**config.mk**
```make
export PLATFORM = asap7
export DESIGN_NAME = mul_controller
export DESIGN_NICKNAME = d
export VERILOG_FILES = /design/src/rtl/mul_ctrl_pkg.sv /design/src/rtl/mul_controller_counter.sv /design/src/rtl/mul_controller.sv
export SDC_FILE = /design/constraint.sdc
export NUM_CORES = 1
export LEC_CHECK = 0
export ABC_AREA = 1
export ABC_CLOCK_PERIOD_IN_PS = 600
export BUFFER_PORTS_ARGS = -buffer_cell BUFx2_ASAP7_75t_R
export CAP_MARGIN = 20
export CORE_MARGIN = 0.75
export CORE_UTILIZATION = 45
export CORNER = TC
export CTS_CLUSTER_DIAMETER = 8
export DETAILED_ROUTE_END_ITERATION = 10
export PLACE_DENSITY = 0.78
export RECOVER_POWER = 100
export SLEW_MARGIN = 20
export SYNTH_ARGS = -nofsm -noshare
export SYNTH_HDL_FRONTEND = slang
export SYNTH_HIERARCHICAL = 1
export SYNTH_MINIMUM_KEEP_SIZE = 0
export SYNTH_SLANG_ARGS = --single-unit
export TNS_END_PERCENT = 30
```
**constraint.sdc**
```tcl
# times in ps, capacitances in fF
create_clock -name Clock -period 600 [get_ports Clock]
set_input_delay 90 -clock Clock [delete_from_list [all_inputs] [get_ports Clock]]
set_output_delay 90 -clock Clock [all_outputs]
set_load 0.5 [all_outputs]
```
**src/rtl/mul_ctrl_pkg.sv**
```systemverilog
// Shared definitions for the shift-add multiplier controller: the state
// encoding, the datapath select encodings, the default operand width and a
// helper that decodes the Moore outputs of each state.
package mul_ctrl_pkg;

  // Default multiplier operand width (number of add/shift iterations)
  localparam int MUL_WIDTH = 32;

  // Controller states, kept in a 2-bit register
  typedef enum logic [1:0] {
    IDLE = 2'd0,
    LOAD = 2'd1,
    RUN  = 2'd2,
    DONE = 2'd3
  } mul_state_e;

  // Operand / product register source selects
  localparam logic SEL_LOAD = 1'b1;
  localparam logic SEL_PATH = 1'b0;

  // Product update select: take the adder output or hold
  localparam logic ADD_ON   = 1'b0;
  localparam logic ADD_HOLD = 1'b1;

  // Bundle of state-decoded controller outputs
  typedef struct packed {
    logic busy;
    logic done;
    logic a_sel;
    logic b_sel;
    logic prod_sel;
    logic add_sel;
  } ctrl_out_t;

  // Width of an iteration counter able to hold 0..w-1 (at least one bit)
  function automatic int cnt_width(input int w);
    return (w > 1) ? $clog2(w) : 1;
  endfunction

  // Moore output decode for a given state; add_sel in RUN is overridden
  // combinationally by the controller from the B register LSB
  function automatic ctrl_out_t decode_state(input mul_state_e s);
    ctrl_out_t o;
    o.busy     = 1'b0;
    o.done     = 1'b0;
    o.a_sel    = SEL_LOAD;
    o.b_sel    = SEL_LOAD;
    o.prod_sel = SEL_PATH;
    o.add_sel  = ADD_HOLD;
    case (s)
      LOAD: begin
        o.busy     = 1'b1;
        o.prod_sel = SEL_LOAD;
      end
      RUN: begin
        o.busy  = 1'b1;
        o.a_sel = SEL_PATH;
        o.b_sel = SEL_PATH;
      end
      DONE: begin
        o.done = 1'b1;
      end
      default: begin
      end
    endcase
    return o;
  endfunction

endpackage

```
**src/rtl/mul_controller_counter.sv**
```systemverilog
// Iteration counter for the multiplier controller. Counts RUN cycles with a
// synchronous clear and an enable, and flags the last iteration (WIDTH-1).
module mul_iter_counter
  import mul_ctrl_pkg::*;
#(
  parameter int WIDTH = MUL_WIDTH,
  parameter int CNT_W = cnt_width(WIDTH)
) (
  input  logic clk_i,
  input  logic rst_ni,
  input  logic clear_i,
  input  logic enable_i,
  output logic terminal_o
);

  logic [CNT_W-1:0] cnt_q;
  logic [CNT_W-1:0] cnt_d;

  // Next count: clear has priority over the increment
  always_comb begin
    cnt_d = cnt_q;
    if (clear_i) begin
      cnt_d = '0;
    end else if (enable_i) begin
      cnt_d = cnt_q + 1'b1;
    end
  end

  // Count register, zeroed by the asynchronous reset
  always_ff @(posedge clk_i or negedge rst_ni) begin
    if (!rst_ni) begin
      cnt_q <= '0;
    end else begin
      cnt_q <= cnt_d;
    end
  end

  assign terminal_o = (cnt_q == CNT_W'(WIDTH - 1));

endmodule

```
**src/rtl/mul_controller.sv**
```systemverilog
// Sequencing FSM for the shift-add multiplier datapath: IDLE -> LOAD -> RUN
// (WIDTH iterations) -> DONE. All datapath selects and the Shift_Enable toggle
// strobe come from here. Optional build macro MUL_ABORT_EN adds an Abort input
// that returns LOAD/RUN to IDLE without a Done pulse.
module mul_controller
  import mul_ctrl_pkg::*;
#(
  parameter int WIDTH = MUL_WIDTH
) (
  input  logic Clock,
  input  logic Reset,
  input  logic Start,
  input  logic oB_LSB,
`ifdef MUL_ABORT_EN
  input  logic Abort,
`endif
  output logic Busy,
  output logic Done,
  output logic a_sel,
  output logic b_sel,
  output logic prod_sel,
  output logic add_sel,
  output logic Shift_Enable
);

  localparam int CNT_W = cnt_width(WIDTH);

  mul_state_e state_q;
  mul_state_e state_d;
  ctrl_out_t  out_q;
  logic       shift_en_q;
  logic       cnt_last;
  logic       cnt_clear;
  logic       cnt_enable;
  logic       abort_req;

`ifdef MUL_ABORT_EN
  assign abort_req = Abort && ((state_q == LOAD) || (state_q == RUN));
`else
  assign abort_req = 1'b0;
`endif

  // Counter is zeroed while loading and advances once per RUN cycle; it
  // stops at the terminal value so it never wraps inside an operation
  assign cnt_clear  = (state_q == LOAD);
  assign cnt_enable = (state_q == RUN) && !cnt_last;

  mul_iter_counter #(
    .WIDTH (WIDTH),
    .CNT_W (CNT_W)
  ) u_iter_counter (
    .clk_i      (Clock),
    .rst_ni     (Reset),
    .clear_i    (cnt_clear),
    .enable_i   (cnt_enable),
    .terminal_o (cnt_last)
  );

  // Next-state selection; Start only matters in IDLE, abort wins in LOAD/RUN
  always_comb begin
    state_d = state_q;
    case (state_q)
      IDLE: if (Start) state_d = LOAD;
      LOAD: state_d = RUN;
      RUN:  if (cnt_last) state_d = DONE;
      DONE: state_d = IDLE;
      default: state_d = IDLE;
    endcase
    if (abort_req) begin
      state_d = IDLE;
    end
  end

  // State, registered Moore outputs and the Shift_Enable toggle strobe
  always_ff @(posedge Clock or negedge Reset) begin
    if (!Reset) begin
      state_q    <= IDLE;
      out_q      <= decode_state(IDLE);
      shift_en_q <= 1'b0;
    end else begin
      state_q <= state_d;
      out_q   <= decode_state(state_d);
      if (state_q == RUN) begin
        shift_en_q <= ~shift_en_q;
      end
    end
  end

  assign Busy         = out_q.busy;
  assign Done         = out_q.done;
  assign a_sel        = out_q.a_sel;
  assign b_sel        = out_q.b_sel;
  assign prod_sel     = out_q.prod_sel;
  assign add_sel      = (state_q == RUN) ? ~oB_LSB : out_q.add_sel;
  assign Shift_Enable = shift_en_q;

endmodule

```
After elaboration in Yosys (flattened, before gate mapping)
Index checks and enable logic that the tools add are counted.

Register bits: 13. Latch bits: 0. Memory bits (writable): 0. ROM bits: 0. Bits of input ports: 4. Output and inout port bits: 7. Memories: 0.

$add $sub $neg: 1. Multipliers: 0. Divide/modulo/power cells: 0. $lt $le $gt $ge: 0. Equality and inequality tests: 7. Shift-type cells: 0. Muxes and demuxes: 10. Bitwise operators: 2. Reductions and logical operators: 5.

Operator list (count): $mux 5 (2); $eq 2x2->1 const B (4); $pmux 2 s4 (1); $mux 2 (3); $add 5x1->5 const B (1); $eq 5x5->1 const B (1); $eq 2x1->1 const B (2); $mux 1 (4); $logic_not 2->1 (1); $not 1->1 (2); $reduce_bool 2->1 (1); $reduce_or 2->1 (1); $logic_and 1x1->1 (1); $logic_not 1->1 (1).

Logic depth before layout (Yosys ltp)
Gate-level depths: netlist of the first run.

Depth after elaboration: 6. Mapped depth: 8. Depth with buffers taken out: 8.

Modules after synthesis
The synthesis of the first run kept the hierarchy.

By module, submodules not included: mul_controller (instances 1, cells each 31, area each 4.884 µm²); mul_iter_counter (instances 1, cells each 30, area each 4.461 µm²).

Worst setup path before layout of the first run
No wires, ideal clock.

Path kind: flip-flop to flip-flop. Start: reg u_iter_counter.cnt_q[1]. End: reg u_iter_counter.cnt_q[3]. Arrival: 218.8 ps. Path slack: 352.7 ps. Cell stages (with the launch flop): 9. Path buffers: 0. Period minus slack after synthesis: 247.3 ps. Path through: DFFASRHQNx1 NOR2x2 NAND2x2 NOR2x1 NOR2x1 INVx2 NOR2x1 NAND2x1 AOI22x1.

Word-level cells in the longest chain between the ends: 4. Elaborated cells on any way between the ends: 7. Those cells by class: add/sub (1); eq/ne (1); mux (2); reduce/logical (3).

Ends and longest elaborated chain: from (decl) (line mul_controller_counter.sv:16) `logic [CNT_W-1:0] cnt_q;`; from (signal assigned) (line mul_controller_counter.sv:34) `cnt_q <= cnt_d;`; $eq 5x5->1 (line mul_controller_counter.sv:38) `assign terminal_o = (cnt_q == CNT_W'(WIDTH - 1));`; named net cnt_last (line mul_controller.sv:32) `logic cnt_last;`; $logic_not 1->1 (line mul_controller.sv:46) `assign cnt_enable = (state_q == RUN) && !cnt_last;`; $logic_and 1x1->1 (line mul_controller.sv:46); named net cnt_enable (line mul_controller.sv:34) `logic cnt_enable;`; $reduce_bool 2->1 (no source line).

The timed path passes the listed nets, and every way through them passes these cells. The select of a mux whose other input is x is not followed. A chain may end at the register's enable or synchronous reset.

Final worst setup path of the first run
Start: reg state_q[0]. End: out add_sel.

Word-level cells in the longest chain between the ends: 2.

Ends and longest elaborated chain: from (decl) (line mul_controller.sv:28) `mul_state_e state_q;`; from (signal assigned) (line mul_controller.sv:81) `state_q <= state_d;`; $eq 2x2->1 (line mul_controller.sv:94) `assign add_sel = (state_q == RUN) ? ~oB_LSB : out_q.add_sel;`; $mux 1 (line mul_controller.sv:94); to (decl) (line mul_controller.sv:22) `output logic add_sel,`.

Every way passes these cells.

==> results.md, run 1 <==
- Kind of path behind the tightest hold check: in2async
- Post-synthesis sequential area ratio: 0.4867
- Seq cells post-synth: 12
- Avg Cell Area, Syn: 0.1532 um^2
- Final setup fails: 0
- Number of instances resized during post-cts repair: 0
- Initial Util: 0.4769
- Cts hold-fix bufs: 0
- Drt drc: 0
- M4 Routed Length: 10 um
- Slew HR: 0.7294
- Clock buffer count from CTS: 3
- Fmax: 3322 MHz
- Number of global-route vias before repair: 513
- Final period util: 0.5018
- Clock sinks: 12
- Fin crit period: 301.1 ps
- I/O Buffers: 10
- IO Pins: 11
- Setup TNS: 0 ps
- First-pass GRT wire length: 202 um
- Design Area, Final: 11.62 um^2
- Pin slew with the least headroom to its limit: 86.58 ps
- Crit end category: output port
- Die Wd: 6.057 um
- Total wire length: 118 um
- # Post-CTS Setup Buffers: 0
- Critical Path AT: 211 ps
- GRT Total Usage: 0.05042
- Ys Warns: 33
- DP Area: 11.37 um^2
- WL per Instance: 1.017 um
- Overall Power: 0.1206 mW
- Nets@finish: 89
- Worst-skew pair later-pin latency: 41 ps
- Routed Antenna Nets: 0
- Max H-tree Level: 1
- DR vias: 541
- Die height: 6.057 um
- Pwr dens: 10,380 mW/mm^2
- Final GP Congestion: 0.4988
- Area taken by multi-input logic gates: 3.762 um^2
- Grt ovf: 0
- Worst Clk Skew: 2.802 ps
- Die Area: 36.69 um^2
- Post-synthesis instance total: 61
- Diode count: 0
- CP max-delay cell: DFFASRHQNx1
- Share of layout cells above drive strength 1: 0.2857
- Clock root cell: BUFx2
- CP Max Fanout: 5
- DP Wirelength: 99.20 um
- Register area: 4.549 um^2
- Worst setup path class: reg2out
- DRT Pass-1 Iters: 2
- CP startpoint kind: register
- Worst setup margin: 298.9 ps
- Status: completed
- Cell variety after synth: 22
- TritonCTS clock tree: built
- Pin count of the biggest net entering global routing: 13
- CTS Buffer Depth: 2
- Max Slew Vio Count: 0
- Max incr delay on CP: 85 ps
- Post-Synthesis Cell Area: 9.346 um^2
- Vias per cell: 4.664
- Core ar.: 19.60 um^2
- Clk slew on worst S/H paths: 23 ps
- DRT iter0 DRCs: 4
- Routed wl M3: 59 um
- FP Rows: 16
- Hold Vio Cnt, Final: 0
- Setup WS pre-CTS: 340.6 ps
- Hold WS: 44.81 ps
- Cell Chain, Critical Path: INVx1 > OR3x1 > BUFx2
- Leakage: 6.676 nW
- VDD IR max: 2.647 mV
- Max-capacitance violation count: 0
- Number of fill cells: 112
- P&R area growth vs syn: 24.33%
- WL M2: 42 um
- RSZ-0062 raised after global routing: no
- Critical Path RT: 510 ps
routing by layer:
metal / GRT usage / vias up / share of wire
M7: 0 / - / 0
M6: 0 / 0 / 0
M5: 0.04762 / 0 / 0.051
M4: 0.02533 / 8 / 0.085
M3: 0.09656 / 19 / 0.50
M2: 0.08315 / 302 / 0.36
M1: - / 212 / -
sequential cells by signal (all words and copies together) (netlist names):
name and flops:
u_iter_counter/cnt_q 5, state_q 2, Busy 1, Done 1
Shift_Enable 1, a_sel 1, prod_sel 1
stage by stage:
stage	util	std cells
after global routing	0.5930	116
final	0.5930	116
after detailed placement	0.5804	112
after floorplan	-	71
after global placement	0.5804	112
after CTS	0.6004	116
area by class of cell:
class | instances | share of cell area
flip-flops and latches | 12 | 0.3915
repair buffers | 10 | 0.06274
inverters | 15 | 0.06274
clock buffers | 4 | 0.03388
tie cells | 12 | 0.04517
well taps | 32 | 0.08030
multi-input cells | 31 | 0.3237
worst max-delay path: cells and delay by family, from the launching register on:
kind	cells	cell delay, ps
flip-flops	1	85
buffers and inverters	2	51
AND/OR/NAND/NOR	1	34
cells in the mapped netlist (all sizes together):
cell | number | area, um^2
AO21 | 1 | 0.08748
BUF | 1 | 0.07290
DFFASRHQN | 12 | 4.549
NAND3 | 1 | 0.1604
OR3 | 3 | 0.2770
NOR3 | 2 | 0.4520
INV | 15 | 0.7582
XOR2 | 1 | 0.1750
OA21 | 1 | 0.1021
NOR2 | 7 | 0.7290
AOI22 | 1 | 0.1458
XNOR2 | 1 | 0.1750
AOI21 | 2 | 0.2333
TIEHI | 2 | 0.08748
OAI21 | 5 | 0.5832
NAND2 | 6 | 0.7582
layout by cell type (no fill, tap or decap):
cell	instances
AO21x1	1
AOI21x1	2
AOI22x1	1
BUFx2	13
BUFx8	1
DFFASRHQNx1	12
INVx1	12
INVx2	1
INVx3	2
NAND2x1	4
NAND2x2	2
NAND3x1	1
NOR2x1	5
NOR2x2	2
NOR3x1	1
NOR3x2	1
OA21x2	1
OAI21x1	5
OR3x1	2
OR3x2	1
TIEHIx1	12
XNOR2x1	1
XOR2x1	1
cell families after synthesis:
group,share of synthesized area
simple gates,0.2543
flops,0.4867
xor+xnor,0.03744
other cells,0.009360
buf+inv,0.08892
compound gates,0.1232
power breakdown:
part           internal [mW]  switching (mW)
registers             0.0374          0.0133
clock network         0.0107         0.00786
logic                 0.0220          0.0294
final timing paths:
kind | depth (start not counted) | end | from | slack (ps)
min | 1 | state_q[0] | Reset | 45
min reg2reg | 1 | Shift_Enable | Shift_Enable | 60
min in group Clock | 1 | Shift_Enable | Shift_Enable | 60
max | 3 | add_sel | state_q[0] | 299
max in group asynchronous | 1 | a_sel | Reset | 517
max reg2reg | 6 | u_iter_counter/cnt_q[0] | state_q[1] | 321
(Power assumes the default switching activity.)
==> run 2, diff against run 1 <==
--- a/config.mk
+++ b/config.mk
@@ -6,7 +6,7 @@
 export NUM_CORES = 1
 export LEC_CHECK = 0
 export ABC_AREA = 1
-export ABC_CLOCK_PERIOD_IN_PS = 600
+export ABC_CLOCK_PERIOD_IN_PS = 250
 export BUFFER_PORTS_ARGS = -buffer_cell BUFx2_ASAP7_75t_R
 export CAP_MARGIN = 20
 export CORE_MARGIN = 0.75
@@ -14,7 +14,7 @@
 export CORNER = TC
 export CTS_CLUSTER_DIAMETER = 8
 export DETAILED_ROUTE_END_ITERATION = 10
-export PLACE_DENSITY = 0.78
+export PLACE_DENSITY = 0.8
 export RECOVER_POWER = 100
 export SLEW_MARGIN = 20
 export SYNTH_ARGS = -nofsm -noshare
==> constraint.sdc (replaced) <==
# times in ps, capacitances in fF
create_clock -name Clock -period 250 [get_ports Clock]
set_input_delay 37.5 -clock Clock [delete_from_list [all_inputs] [get_ports Clock]]
set_output_delay 37.5 -clock Clock [all_outputs]
set_load 0.5 [all_outputs]
==> results.md, run 2 (same netlist as run 1, synthesis figures left out) <==
- First-pass GRT wire length: 225 um (+11%)
- Dpl cells: 119 (+6.3%)
- Nets@finish: 98 (+10%)
- Most common cell after layout, fill and taps aside: BUFx2
- Most frequent cells in the layout: BUFx2, DFFASRHQNx1, TIEHIx1, INVx1, BUFx3
- DP Area: 11.98 um^2 (+5.4%)
- Design Area, Final: 12.47 um^2 (+7.3%)
- DRT iter0 DRCs: 20 (+16)
- Max incr delay on CP: 64 ps (-20 ps)
- Number of global-route vias before repair: 564 (+9.9%)
- Drt drc: 0 (unchanged)
- WL per Instance: 0.9840 um (-3.3%)
- Pint: 0.1848 mW (+160%)
- Final GP Congestion: 0.4709 (-5.6%)
- Sw frac: 0.4094 (-0.01002)
- Routed Antenna Nets: 0 (unchanged)
- WL M2: 41 um (-2.4%)
- M4 Routed Length: 13 um (+30%)
- Number of instances resized during post-cts repair: 0 (unchanged)
- Cell Chain, Critical Path: BUFx3 > NAND2x1 > NOR2x1 > INVx2 > AO21x1 > OA21x2
- DRT Pass-1 Iters: 2 (unchanged)
- Clock buffer count from CTS: 3 (unchanged)
- Clock sinks: 12 (unchanged)
- Final setup fails: 0 (unchanged)
- Die Area: 36.69 um^2 (unchanged)
- I/O Buffers: 10 (unchanged)
- Status: completed
- Worst setup path class: reg2reg
- Comb pwr share: 0.509 (+0.083)
- Core ar.: 19.60 um^2 (unchanged)
- Max Slew Vio Count: 0 (unchanged)
- Grt ovf: 0 (unchanged)
- Fin crit period: 239.2 ps
- Die height: 6.057 um (unchanged)
- Layout Cells excl Fill: 125 (+7.8%)
- GRT Total Usage: 0.05254 (+0.002119)
- Routed wl M3: 61 um (+3.4%)
- Top reg by flops: u_iter_counter/cnt_q
- Critical Path RT: 275 ps (-235 ps)
- Max reg flops: 5 (unchanged)
- Max H-tree Level: 1 (unchanged)
- Share of layout cells above drive strength 1: 0.3871 (+0.1014)
- DP Wirelength: 103.8 um (+4.6%)
- IO Pins: 11 (unchanged)
- Clock Power Share: 0.142 (-0.012)
- Kind of path behind the tightest hold check: in2async
- Final period util: 0.9567
- VDD IR max: 5.591 mV (+110%)
- Pin slew with the least headroom to its limit: 53.99 ps (-32.59 ps)
- Total wire length: 123 um (+4.2%)
- TritonCTS clock tree: built
- Pwr dens: 25,100 mW/mm^2 (+140%)
- Worst-skew pair later-pin latency: 41 ps (about the same)
- CP startpoint kind: register
- CP max-delay cell: DFFASRHQNx1
- Clock root cell: BUFx2
- Initial Util: 0.4769 (unchanged)
- RSZ-0062 raised after global routing: no
- Hold Vio Cnt, Final: 0 (unchanged)
- Final core occ: 0.6362 (+0.04315)
- FP Rows: 16 (unchanged)
- Overall Power: 0.3129 mW (+160%)
- Max-capacitance violation count: 0 (unchanged)
- Clk slew on worst S/H paths: 23 ps (about the same)
- Critical Path AT: 264 ps (+53 ps)
- Vias per cell: 4.608 (-1.2%)
- Leakage: 7.926 nW (+19%)
- Worst Clk Skew: 2.910 ps (+0.1071 ps)
- Fmax: 4181 MHz
- Reg power frac: 0.348 (-0.072)
- Pin count of the biggest net entering global routing: 13 (unchanged)
- Crit end category: register
- Slew HR: 0.8313 (+0.1018)
- Setup TNS: 0 ps (unchanged)
- Top flop regs: u_iter_counter/cnt_q x5, state_q x2
- CP Max Fanout: 4 (-1)
- P&R area growth vs syn: 33.38%
- Die Wd: 6.057 um (unchanged)
- Switching power: 0.1281 mW (+150%)
- Diode count: 0 (unchanged)
- CTS Buffer Depth: 2 (unchanged)
- DR vias: 576 (+6.5%)
==> run 2: cell count changes in the layout (fill, tap and decap cells not counted) <==
cell and change:
BUFx3 +7, BUFx2 +2, NAND2x1 -1, NAND2x2 +1
INVx1 -2, INVx2 +2
==> run 2: repair_timing <==
item | in CTS | in global routing
endpoints found under the setup margin | 0 | 1
endpoints found under the hold margin | 11 | 0
setup buffers | 0 | 1
hold buffers | 1 | 0
==> run 2: area by class of cell <==
cell class	instances	area, um^2
Clock buffer	4	0.3937
Fill cell	95	7.130
Inverter	15	0.7582
Multi-Input combinational cell	31	3.820
Sequential cell	12	4.549
Tap cell	32	0.9331
Tie cell	12	0.5249
Timing Repair Buffer	19	1.487
==> run 2: final timing paths <==
kind | end | cells after the start | slack [ps] | startpoint
max in group asynchronous | a_sel | 2 | 204 | Reset
hold / removal | state_q[0] | 2 | 9 | Reset
setup reg to reg | u_iter_counter/cnt_q[0] | 6 | 11 | state_q[0]
min in group Clock | Busy | 3 | 23 | Start
hold reg to reg | Shift_Enable | 1 | 60 | Shift_Enable
setup / recovery | u_iter_counter/cnt_q[0] | 6 | 11 | state_q[0]
==> run 2: worst max-delay path, delay by kind of cell (launching register included) <==
| family | cells | cell delay [ps] |
|---|---|---|
| AO/OA/AOI/OAI | 2 | 51 |
| buffers and inverters | 2 | 47 |
| flip-flops | 1 | 64 |
| AND/OR/NAND/NOR | 2 | 59 |
==> run 2: power by group through the flow <==
stage	Sequential, mW	Combinational, mW	Clock [mW]
after global routing	0.111	0.169	0.0470
after CTS	0.110	0.161	0.0448
after detailed placement	0.112	0.160	0
after floorplan	0.121	0.108	0
after global placement	0.111	0.159	0
final	0.109	0.159	0.0446
==> run 2: metal layers <==
metal / share of wire / vias to the layer above / track usage
M6: 0 / 0 / 0
M2: 0.33 / 312 / 0.1064
M1: - / 230 / -
M4: 0.11 / 10 / 0.02533
M3: 0.50 / 24 / 0.09656
M5: 0.057 / 0 / 0.03383
M7: 0 / - / 0
==> run 2: per-stage QoR <==
step,setup slack [ps],hold slack (ps)
global route,2.122,8.013
floorplan,2.726,10.83
detailed placement,10.94,43.11
CTS,5.149,8.590
finish,10.82,8.744
global placement,12.91,42.91
